==> src/rtl/vedic_mult_pipe_hs.sv <==
// vedic_mult_pipe_hs: three-stage pipelined Urdhva-Tiryagbhyam multiplier with valid/ready handshake,
// per-transaction signed/unsigned mode and a sideband tag.

module vedic_cell #(
  parameter int W = 4
) (
  input  logic [W-1:0]   a_i,
  input  logic [W-1:0]   b_i,
  output logic [2*W-1:0] p_o
);
  logic [2*W-1:0] col;
  // vertical-and-crosswise: each output column sums the bit products whose indices add to k
  always_comb begin
    p_o = '0;
    col = '0;
    for (int k = 0; k < 2*W-1; k++) begin
      col = '0;
      for (int i = 0; i < W; i++)
        for (int j = 0; j < W; j++)
          if (i + j == k) col += (2*W)'(a_i[i] & b_i[j]);
      p_o += col << k;
    end
  end
endmodule

module vedic_mul #(
  parameter int W = 16
) (
  input  logic [W-1:0]   a_i,
  input  logic [W-1:0]   b_i,
  output logic [2*W-1:0] p_o
);
  if (W <= 4) begin : g_cell
    vedic_cell #(.W(W)) u_cell (.a_i(a_i), .b_i(b_i), .p_o(p_o));
  end else begin : g_split
    localparam int H = W/2;
    logic [W-1:0] ll, lh, hl, hh;
    logic [W:0]   mid;
    vedic_mul #(.W(H)) u_ll (.a_i(a_i[H-1:0]), .b_i(b_i[H-1:0]), .p_o(ll));
    vedic_mul #(.W(H)) u_lh (.a_i(a_i[H-1:0]), .b_i(b_i[W-1:H]), .p_o(lh));
    vedic_mul #(.W(H)) u_hl (.a_i(a_i[W-1:H]), .b_i(b_i[H-1:0]), .p_o(hl));
    vedic_mul #(.W(H)) u_hh (.a_i(a_i[W-1:H]), .b_i(b_i[W-1:H]), .p_o(hh));
    assign mid = {1'b0, lh} + {1'b0, hl};
    assign p_o = {hh, ll} + {{(H-1){1'b0}}, mid, {H{1'b0}}};
  end
endmodule

module vedic_mult_pipe_hs #(
  parameter int WIDTH = 16,
  parameter int TAG_W = 4
) (
  input  logic               clk,
  input  logic               rst,
  input  logic               in_valid,
  output logic               in_ready,
  input  logic [WIDTH-1:0]   in_a,
  input  logic [WIDTH-1:0]   in_b,
  input  logic               in_signed,
  input  logic [TAG_W-1:0]   in_tag,
  output logic               out_valid,
  input  logic               out_ready,
  output logic [2*WIDTH-1:0] out_p,
  output logic [TAG_W-1:0]   out_tag
);
  localparam int H = WIDTH/2;
  logic               en, acc;
  logic [WIDTH-1:0]   ll_d, lh_d, hl_d, hh_d, corr_d;
  logic [WIDTH:0]     mid_d;
  logic [3*H-1:0]     up_d;
  logic [2*WIDTH-1:0] p_d;
  logic               v1_q, sgn1_q, v2_q, sgn2_q;
  logic [WIDTH-1:0]   ll1_q, lh1_q, hl1_q, hh1_q, corr1_q, hh2_q, corr2_q;
  logic [TAG_W-1:0]   tag1_q, tag2_q;
  logic [WIDTH:0]     mid2_q;
  logic [H-1:0]       lo2_q, llh2_q;

  assign en       = !out_valid || out_ready;
  assign in_ready = en && !rst;
  assign acc      = in_valid && in_ready;

  vedic_mul #(.W(H)) u_ll (.a_i(in_a[H-1:0]),     .b_i(in_b[H-1:0]),     .p_o(ll_d));
  vedic_mul #(.W(H)) u_lh (.a_i(in_a[H-1:0]),     .b_i(in_b[WIDTH-1:H]), .p_o(lh_d));
  vedic_mul #(.W(H)) u_hl (.a_i(in_a[WIDTH-1:H]), .b_i(in_b[H-1:0]),     .p_o(hl_d));
  vedic_mul #(.W(H)) u_hh (.a_i(in_a[WIDTH-1:H]), .b_i(in_b[WIDTH-1:H]), .p_o(hh_d));

  // only the low WIDTH bits of the correction survive the shift by WIDTH mod 2^(2*WIDTH)
  assign corr_d = (in_a[WIDTH-1] ? in_b : '0) + (in_b[WIDTH-1] ? in_a : '0);
  assign mid_d  = {1'b0, lh1_q} + {1'b0, hl1_q};
  assign up_d   = {hh2_q, {H{1'b0}}} + {{(H-1){1'b0}}, mid2_q} + {{(2*H){1'b0}}, llh2_q};
  assign p_d    = {up_d, lo2_q} - {corr2_q & {WIDTH{sgn2_q}}, {WIDTH{1'b0}}};

  always_ff @(posedge clk) begin
    if (rst) begin
      v1_q      <= 1'b0;
      ll1_q     <= '0;
      lh1_q     <= '0;
      hl1_q     <= '0;
      hh1_q     <= '0;
      corr1_q   <= '0;
      sgn1_q    <= 1'b0;
      tag1_q    <= '0;
      v2_q      <= 1'b0;
      mid2_q    <= '0;
      lo2_q     <= '0;
      llh2_q    <= '0;
      hh2_q     <= '0;
      corr2_q   <= '0;
      sgn2_q    <= 1'b0;
      tag2_q    <= '0;
      out_valid <= 1'b0;
      out_p     <= '0;
      out_tag   <= '0;
    end else if (en) begin
      v1_q <= acc;
      if (acc) begin
        ll1_q   <= ll_d;
        lh1_q   <= lh_d;
        hl1_q   <= hl_d;
        hh1_q   <= hh_d;
        corr1_q <= corr_d;
        sgn1_q  <= in_signed;
        tag1_q  <= in_tag;
      end
      v2_q      <= v1_q;
      mid2_q    <= mid_d;
      lo2_q     <= ll1_q[H-1:0];
      llh2_q    <= ll1_q[WIDTH-1:H];
      hh2_q     <= hh1_q;
      corr2_q   <= corr1_q;
      sgn2_q    <= sgn1_q;
      tag2_q    <= tag1_q;
      out_valid <= v2_q;
      out_p     <= p_d;
      out_tag   <= tag2_q;
    end
  end
endmodule
==> config.mk <==
export PLATFORM = asap7
export DESIGN_NAME = vedic_mult_pipe_hs
export DESIGN_NICKNAME = d
export VERILOG_FILES = /design/src/rtl/vedic_mult_pipe_hs.sv
export SDC_FILE = /design/constraint.sdc
export NUM_CORES = 1
export LEC_CHECK = 0
export ABC_AREA = 1
export ABC_CLOCK_PERIOD_IN_PS = 810
export CAP_MARGIN = 40
export CORE_MARGIN = 0.75
export CORE_UTILIZATION = 40
export CORNER = TC
export CTS_BUF_LIST = BUFx16f_ASAP7_75t_R
export CTS_CLUSTER_DIAMETER = 5
export DETAILED_ROUTE_END_ITERATION = 8
export DONT_BUFFER_PORTS = 1
export HOLD_SLACK_MARGIN = 15.0
export PLACE_DENSITY = 0.56
export SLEW_MARGIN = 5
export SYNTH_ARGS = -nofsm -noshare
export SYNTH_HDL_FRONTEND = slang
export SYNTH_HIERARCHICAL = 1
export SYNTH_MINIMUM_KEEP_SIZE = 0
export SYNTH_SLANG_ARGS = --single-unit
==> constraint.sdc <==
# times in ps, capacitances in fF
create_clock -name clk -period 810 [get_ports clk]
set_input_delay 40.5 -clock clk [delete_from_list [all_inputs] [get_ports clk]]
set_output_delay 40.5 -clock clk [all_outputs]
set_load 1 [all_outputs]
==> qor.txt, run 1 <==
CP Max Fanout - 25
DRT Wirelength - 7477 um
FF+latch count, synth - 194
CP endpoint kind - flip-flop
# IOs - 79
Leakage - 314.5 nW
Reg clk slew, reported paths - 16 ps
Sw Share - 45.57%
worst endpoint data arrival time - 633 ps
global-route wire length before repair - 11800 um
Yosys Warn Count - 68
number of CTS-inserted buffers - 17
cell count after synthesis - 3347
RSZ-0062 raised after global routing - false
Final #Nets - 3430
logic depth of the worst setup path including buffers - 18
synth-to-layout area growth - 4.286%
row count - 113
CTS max path bufs - 2
Worst Hold Class - in -> reg
routed wl M4 - 311 um
Final Hold Viols - 0
Final Util - 41.81%
Largest stage delay, worst path - 108 ps
IO Port Bufs - 0
total number of vias - 24804
H-tree depth - 4
Syn Area/Cell - 0.1117 um^2
Via density - 6.841
worst path bufs/invs - 0
largest net degree at the start of global routing - 113
CTS tree - done
CP Data Required Time - 859 ps
aggregate global routing overflow - 0
combinational share of power - 63.5%
max cap viols - 0
Overall Power - 2.027 mW
Final period util - 72.07%
critical-path cell list - NAND2x2, XOR2x1, XOR2x1, XOR2x2, XOR2x2, NAND2x1, FAx1, NAND2x2, OAI21x1, NOR2x1, OAI21x1, AOI21x1, OAI21x1, NAND2x2, NOR2x2, AO21x1, XOR2x2, AO21x1
layout cell share with drive strength beyond 1 - 26.68%
Seq pwr share - 21.5%
Peak VDD IR - 0.002669 V
vias in the first global route - 22622
Sink Count - 194
DR WL/cell - 2.062 um
Final Setup Violations - 0
Clk network pwr share - 15.0%
M2 wire length - 3512 um
width of the die - 32.07 um
f_max - 1.713 GHz
Setup TNS - 0 ps
post-route ant nets - 0
Crit Path Class - in -> reg
DIE AREA - 0.001029 mm^2
Detailed Place HPWL - 5978 um
post-synthesis cell type count - 37
Placed Cells - 3573
ant diodes - 0
top cell family by delay on the critical path - XOR/XNOR gates
CTS hold repair buffers - 21
root buf cell - BUFx16f
final std cells w/o fill - 3626
Seq/Total Area, Yosys - 15.13%
first-iteration detailed-routing DRC count - 348
Psw - 0.9240 mW
post-CTS setup buffer count - 0
DRC - 0
Layout Skew - 8.845 ps
Tightest Pin Transition - 211.2 ps
relative slew slack - 34.01%
Initial Util - 40.09%
Pwr per Cell Area - 5200 mW/mm^2
syn_nets - 3447
worst reg2reg path depth - 9
total track usage - 8.815%
Die Ht - 32.07 um
GP Congestion - 0.5612
worst-skew pair later-pin latency - 66 ps
status - completed
Tmin final - 583.8 ps
Cell Int Power - 1.103 mW
cell count of the worst hold path - 2
Post-synth top flop - DFFHQNx1
Async S/R FF share, synth - 0%
commonest cells after routing, fill and taps aside - INVx1 (501), NAND2x1 (409), AOI21x1 (328)
Critical-path top delay cell - FAx1
Post-Syn Area - 373.9 um^2
Slew Limit Fails - 0
most common cell after layout, fill and taps aside - INVx1
Core Box Area - 932.5 um^2
Setup crit start kind - input port
M3 wire length - 3580 um
Initial DRT Pass Iterations - 4
[layer usage]
metal	share of wire, %	GRT usage, %	vias up
M3	48	17.43	619
M7	0	0	-
M2	47	23.08	13764
M4	4.2	1.152	68
M6	0	0	0
M5	0.96	0.9738	0
M1	-	-	10353
[path summary, 6_finish.rpt]
path,slack (ps),end,startpoint
setup / recovery,226,hh1_q[12],in_b[11]
hold / removal,19,out_p[16],rst
setup reg to reg,316,hl1_q[6],out_valid
hold reg to reg,47,out_tag[0],tag2_q[0]
[power by group through the flow]
stage                     logic [mW]  clock network [mW]  registers [mW]
after floorplan                 1.19                   0           0.439
after global placement          1.29                   0           0.446
after detailed placement        1.30                   0           0.446
after CTS                       1.30               0.307           0.437
after global routing            1.36               0.316           0.439
final                           1.29               0.304           0.436
[layout make-up]
type	count	area, um^2
fill	5004	542.6
multi-input combinational	2538	287.7
clock buffer	17	5.453
tap	283	8.252
inverter	548	24.82
sequential	194	56.57
timing repair buffer	31	3.266
clock inverter	15	3.864
[metrics by stage]
step | worst slack [ps] | cell area (um^2) | hold WS [ps]
after global routing | 198.9 | 389.9 | 19.70
final | 226.2 | 389.9 | 18.68
after CTS | 228.5 | 389.9 | 15.02
after detailed placement | 154.9 | 378.9 | 47.93
after floorplan | 214.8 | 373.9 | 50.45
after global placement | 157.9 | 378.1 | 47.96
[synthesized netlist by cell type (14+ instances only)]
library cell  number  share of area, %
INVx1            504               5.9
OR4x1             17              0.46
BUFx2             66               1.3
NAND2x2           89               3.5
AOI21x1          328                10
OAI21x1          230               7.2
AO21x1           207               4.8
AND2x2           250               5.8
XNOR2x2           61               2.6
XNOR2x1           16              0.75
AO32x1            14              0.44
AND3x1           106               2.5
AND2x4            17              0.66
FAx1              59               3.2
NOR2x2            24              0.94
DFFHQNx1         194                15
NAND3x1           36               1.5
OA21x2            90               2.5
XOR2x1            76               3.6
NAND2x1          409               9.6
MAJx2             24              0.84
NOR3x1            14              0.60
INVx2             36              0.56
NOR2x1           227               5.3
XOR2x2           194               8.3
OA211x2           24              0.75
[kinds of logic after synthesis]
kind of cell,after synthesis,synth area share (%)
adders and majority gates,83,4.064
xor gates and xnor gates,347,15.24
buffers and inverters,615,7.924
and+or+nand+nor,1198,31.10
DFF,194,15.13
AOI/OAI and AO/OA,910,26.53
[state kept, by name, indices dropped and copies added (netlist names)]
| name | flops |
|---|---|
| hl1_q | 16 |
| llh2_q | 8 |
| sgn2_q | 1 |
| hh2_q | 16 |
| lo2_q | 8 |
| tag2_q | 4 |
| corr2_q | 16 |
| tag1_q | 4 |
| hh1_q | 16 |
| mid2_q | 17 |
| lh1_q | 16 |
| out_p | 32 |
| out_tag | 4 |
| v1_q | 1 |
| corr1_q | 16 |
| ll1_q | 16 |
| out_valid | 1 |
| v2_q | 1 |
| sgn1_q | 1 |
(Power assumes the default switching activity.)
==> run 2: changes to the inputs <==
ABC_CLOCK_PERIOD_IN_PS = 522   (was 810)
PLACE_DENSITY = 0.58   (was 0.56)
clock period = 522 ps   (was 810 ps; I/O delays follow)
==> qor.txt, run 2 (synthesis results as in run 1) <==
status - completed
Reg clk slew, reported paths - 17 ps
Worst Hold Class - in -> reg
Crit Reg-Reg Startpoint - llh2_q[0]
Clk network pwr share - 13.7%
Setup crit start kind - input port
largest net degree at the start of global routing - 111
Crit Path Class - in -> reg
worst-skew pair later-pin latency - 64 ps
Initial Util - 40.09%
post-route ant nets - 0
ant diodes - 0
Layout Skew - 7.150 ps
most common cell after layout, fill and taps aside - INVx1
Final Setup Violations - 0
Peak VDD IR - 0.003461 V
Sink Count - 194
Final period util - 94.64%
number of CTS-inserted buffers - 17
# IOs - 79
Final #Nets - 3803
final std cells w/o fill - 3999
vias in the first global route - 24256
Psw - 1.473 mW
Hold Path Sink - lh1_q[15]
DRT Wirelength - 7758 um
GP Congestion - 0.5587
worst reg2reg path depth - 15
Setup WS post-layout - 27.96 ps
Final Hold Viols - 0
row count - 113
cell count of the worst hold path - 3
Initial DRT Pass Iterations - 4
Detailed Place HPWL - 6129 um
f_max - 2.024 GHz
total number of vias - 26406
DRC - 0
Core Box Area - 932.5 um^2
Overall Power - 3.402 mW
Seq pwr share - 20.1%
r2r setup slk - 50 ps
Sw Share - 43.28%
CP endpoint kind - flip-flop
CP Data Required Time - 573 ps
width of the die - 32.07 um
first-iteration detailed-routing DRC count - 390
combinational share of power - 66.2%
Largest stage delay, worst path - 54 ps
M3 wire length - 3791 um
worst endpoint data arrival time - 545 ps
max cap viols - 0
CTS max path bufs - 2
relative slew slack - 45.39%
commonest cells after routing, fill and taps aside - INVx1 (494), NAND2x1 (404), BUFx3 (354)
M2 wire length - 3563 um
Setup WS pre-CTS - -94.23 ps
start point of the critical path - in_a[8]
routed wl M4 - 350 um
root buf cell - BUFx16f
Pwr per Cell Area - 8064 mW/mm^2
Slew Limit Fails - 0
Cell Int Power - 1.929 mW
total track usage - 9.237%
critical-path cell list - NAND2x2, XOR2x1, XOR2x1, XOR2x2, XOR2x2, NAND2x1, FAx1, AND2x2, FAx1, INVx1, FAx1, AND2x2, INVx2, AOI21x1, INVx1, AOI21x1, NOR2x1, AOI21x1, OAI21x1, XOR2x1, AO32x1
Via density - 6.603
number of flip-flops in the largest register - 32
DR WL/cell - 1.940 um
Tightest Pin Transition - 174.8 ps
IO Port Bufs - 0
Critical-path top delay cell - FAx1
CP Max Fanout - 22
Leakage - 364.3 nW
biggest regs - out_p x32, mid2_q x17
Tmin final - 494.0 ps
RSZ-0062 raised after global routing - true
CTS tree - done
global-route wire length before repair - 12400 um
synth-to-layout area growth - 12.85%
HP Start - in_b[15]
largest reg by FF count - out_p
Final Util - 45.25%
DIE AREA - 0.001029 mm^2
r2r endpoint - out_p[26]
Placed Cells - 3923
H-tree depth - 4
aggregate global routing overflow - 0
layout cell share with drive strength beyond 1 - 34.36%
Die Ht - 32.07 um
==> run 2: timing repair <==
action	CTS	global route
setup buffers	6	0
setup endpoints to repair	19	1
hold endpoints to repair	90	0
pin swaps	6	1
hold buffers	37	0
==> run 2: worst max-delay path by stage <==
stage	endpoint	slack, ps
2_1_floorplan	hl1_q[15]	-58
3_3_place_gp	hh1_q[15]	-93
3_5_place_dp	hh1_q[15]	-94
4_1_cts	hl1_q[15]	29
5_1_grt	hl1_q[15]	-1
6_report	hl1_q[15]	28
==> run 2: cell type report <==
cell class	count	area [um^2]
tap	283	8.252
inverter	548	24.92
fill	5026	510.6
timing repair buffer	404	36.13
clock buffer	19	6.094
multi-input combinational	2538	288.0
clock inverter	13	1.997
sequential	194	56.57
==> run 2: power by group through the flow <==
stage	logic, mW	registers [mW]	clock network (mW)
after floorplan	1.85	0.681	0
after global placement	2.24	0.697	0
after detailed placement	2.25	0.698	0
after CTS	2.27	0.684	0.471
after global routing	2.37	0.688	0.486
final	2.25	0.683	0.467
==> run 2: stage by stage <==
stage	hold WS (ps)	cell area (um^2)	setup TNS [ps]
6_report	19.88	421.9	0
4_1_cts	15.21	421.6	0
5_1_grt	16.72	421.9	-1.298
3_3_place_gp	34.35	409.7	-2141
2_1_floorplan	36.51	374.3	-1172
3_5_place_dp	35.69	410.2	-2216
==> run 2: layer usage <==
metal	GRT usage (%)	vias to the layer above	share of wire [%]
M1	-	11093	-
M2	23.68	14621	46
M3	18.70	641	49
M4	1.405	51	4.5
M5	0.8192	0	0.67
M6	0	0	0
M7	0	-	0
==> run 2: critical path, delay by kind of cell <==
family | cells | cell delay [ps]
adders and majority gates | 3 | 116
buffers and inverters | 3 | 37
and+or+nand+nor | 5 | 111
AOI/OAI and AO/OA | 5 | 85
xor gates and xnor gates | 5 | 152
==> run 3: changes to the inputs <==
CORE_MARGIN = 2   (was 0.75)
==> qor.txt, run 3 (synthesis results as in run 1) <==
status - completed
Final period util - 95.80%
total track usage - 8.007%
Core Box Area - 922.6 um^2
most common cell after layout, fill and taps aside - INVx1
synth-to-layout area growth - 13.52%
Tightest Pin Transition - 272.3 ps
Reg clk slew, reported paths - 14 ps
Final Hold Viols - 0
M2 wire length - 3574 um
Initial Util - 40.52%
Via density - 6.573
f_max - 2.000 GHz
largest reg by FF count - out_p
CP Max Fanout - 20
root buf cell - BUFx16f
layout cell share with drive strength beyond 1 - 34.75%
CP endpoint kind - flip-flop
largest net degree at the start of global routing - 111
Slew Limit Fails - 0
Final Util - 46.00%
vias in the first global route - 24319
worst endpoint data arrival time - 554 ps
Initial DRT Pass Iterations - 4
Tmin final - 500.1 ps
Layout Skew - 7.812 ps
relative slew slack - 14.90%
Final Setup Violations - 0
global-route wire length before repair - 12530 um
Placed Cells - 3936
Die Ht - 34.57 um
max cap viols - 0
worst-skew pair later-pin latency - 65 ps
# IOs - 79
DRT Wirelength - 7890 um
Peak VDD IR - 0.003718 V
CTS tree - done
final std cells w/o fill - 4019
Detailed Place HPWL - 6301 um
aggregate global routing overflow - 0
Setup crit start kind - input port
Final #Nets - 3825
Leakage - 366.4 nW
post-route ant nets - 0
DIE AREA - 0.001195 mm^2
worst reg2reg path depth - 15
M3 wire length - 3852 um
commonest cells after routing, fill and taps aside - INVx1 (494), NAND2x1 (404), BUFx3 (375)
r2r setup slk - 53 ps
routed wl M4 - 396 um
number of CTS-inserted buffers - 17
RSZ-0062 raised after global routing - false
GP Congestion - 0.5704
Crit Path Class - in -> reg
CP Data Required Time - 576 ps
Overall Power - 3.404 mW
ant diodes - 0
DRC - 0
cell count of the worst hold path - 3
Pwr per Cell Area - 8021 mW/mm^2
number of flip-flops in the largest register - 32
CTS max path bufs - 2
H-tree depth - 4
first-iteration detailed-routing DRC count - 382
IO Port Bufs - 0
row count - 112
Sink Count - 194
biggest regs - out_p x32, mid2_q x17
Worst Hold Class - in -> reg
DR WL/cell - 1.963 um
width of the die - 34.57 um
total number of vias - 26415
## run 3: final timing paths
path         startpoint    endpoint
max reg2reg   llh2_q[0]   out_p[26]
min           out_ready  out_tag[3]
max             in_a[9]   hh1_q[15]
min reg2reg        v2_q   out_valid
## run 3: repair_timing
| action | in CTS | in global routing |
|---|---|---|
| endpoints found under the setup margin | 15 | 1 |
| setup buffers | 7 | 1 |
| pin swaps | 7 | 5 |
| endpoints found under the hold margin | 92 | 0 |
| hold buffers | 42 | 0 |
## run 3: cell type report
class / instances / area [um^2]
clock inverter: 14 / 3.251
inverter: 548 / 24.90
tap: 281 / 8.194
fill: 5104 / 498.2
clock buffer: 18 / 5.774
multi-input combinational: 2538 / 288.0
timing repair buffer: 426 / 37.75
sequential: 194 / 56.57
## run 3: metal layers
layer	up-vias	track usage, %	share of wire, %
M1	11143	-	-
M2	14535	20.32	45
M3	680	16.25	49
M4	57	1.273	5.0
M5	0	0.7546	0.85
M6	0	0	0
M7	-	0	0
## run 3: power by group
group / switching [mW] / internal [mW] / total [mW]
clock: 0.208 / 0.255 / 0.463
combinational: 1.20 / 1.06 / 2.26
sequential: 0.0737 / 0.606 / 0.679
total: 1.48 / 1.92 / 3.40
## run 3: per-stage QoR
step	instance area (um^2)	setup WS (ps)	hold WS [ps]	TNS (ps)
after floorplan	374.3	-58.41	36.51	-1172
after global placement	410.7	-86.63	36.82	-1988
after detailed placement	411.1	-92.15	36.89	-2177
after CTS	423.9	26.13	15.40	0
after global routing	424.4	0.04835	17.72	0
final	424.4	21.92	19.98	0
## run 3: worst max-delay path: stages
cell and delay, ps:
NAND2x2 22, XOR2x1 27, XOR2x1 28, XOR2x2 32
XOR2x2 36, NAND2x1 12, FAx1 53, AND2x2 32
FAx1 20, INVx1 20, FAx1 31, BUFx3 28
NOR2x1 13, AOI21x1 19, INVx1 12, AOI21x1 14
NOR2x1 15, AOI21x1 14, OAI21x1 13, XOR2x1 26
AO32x1 28, BUFx2 20
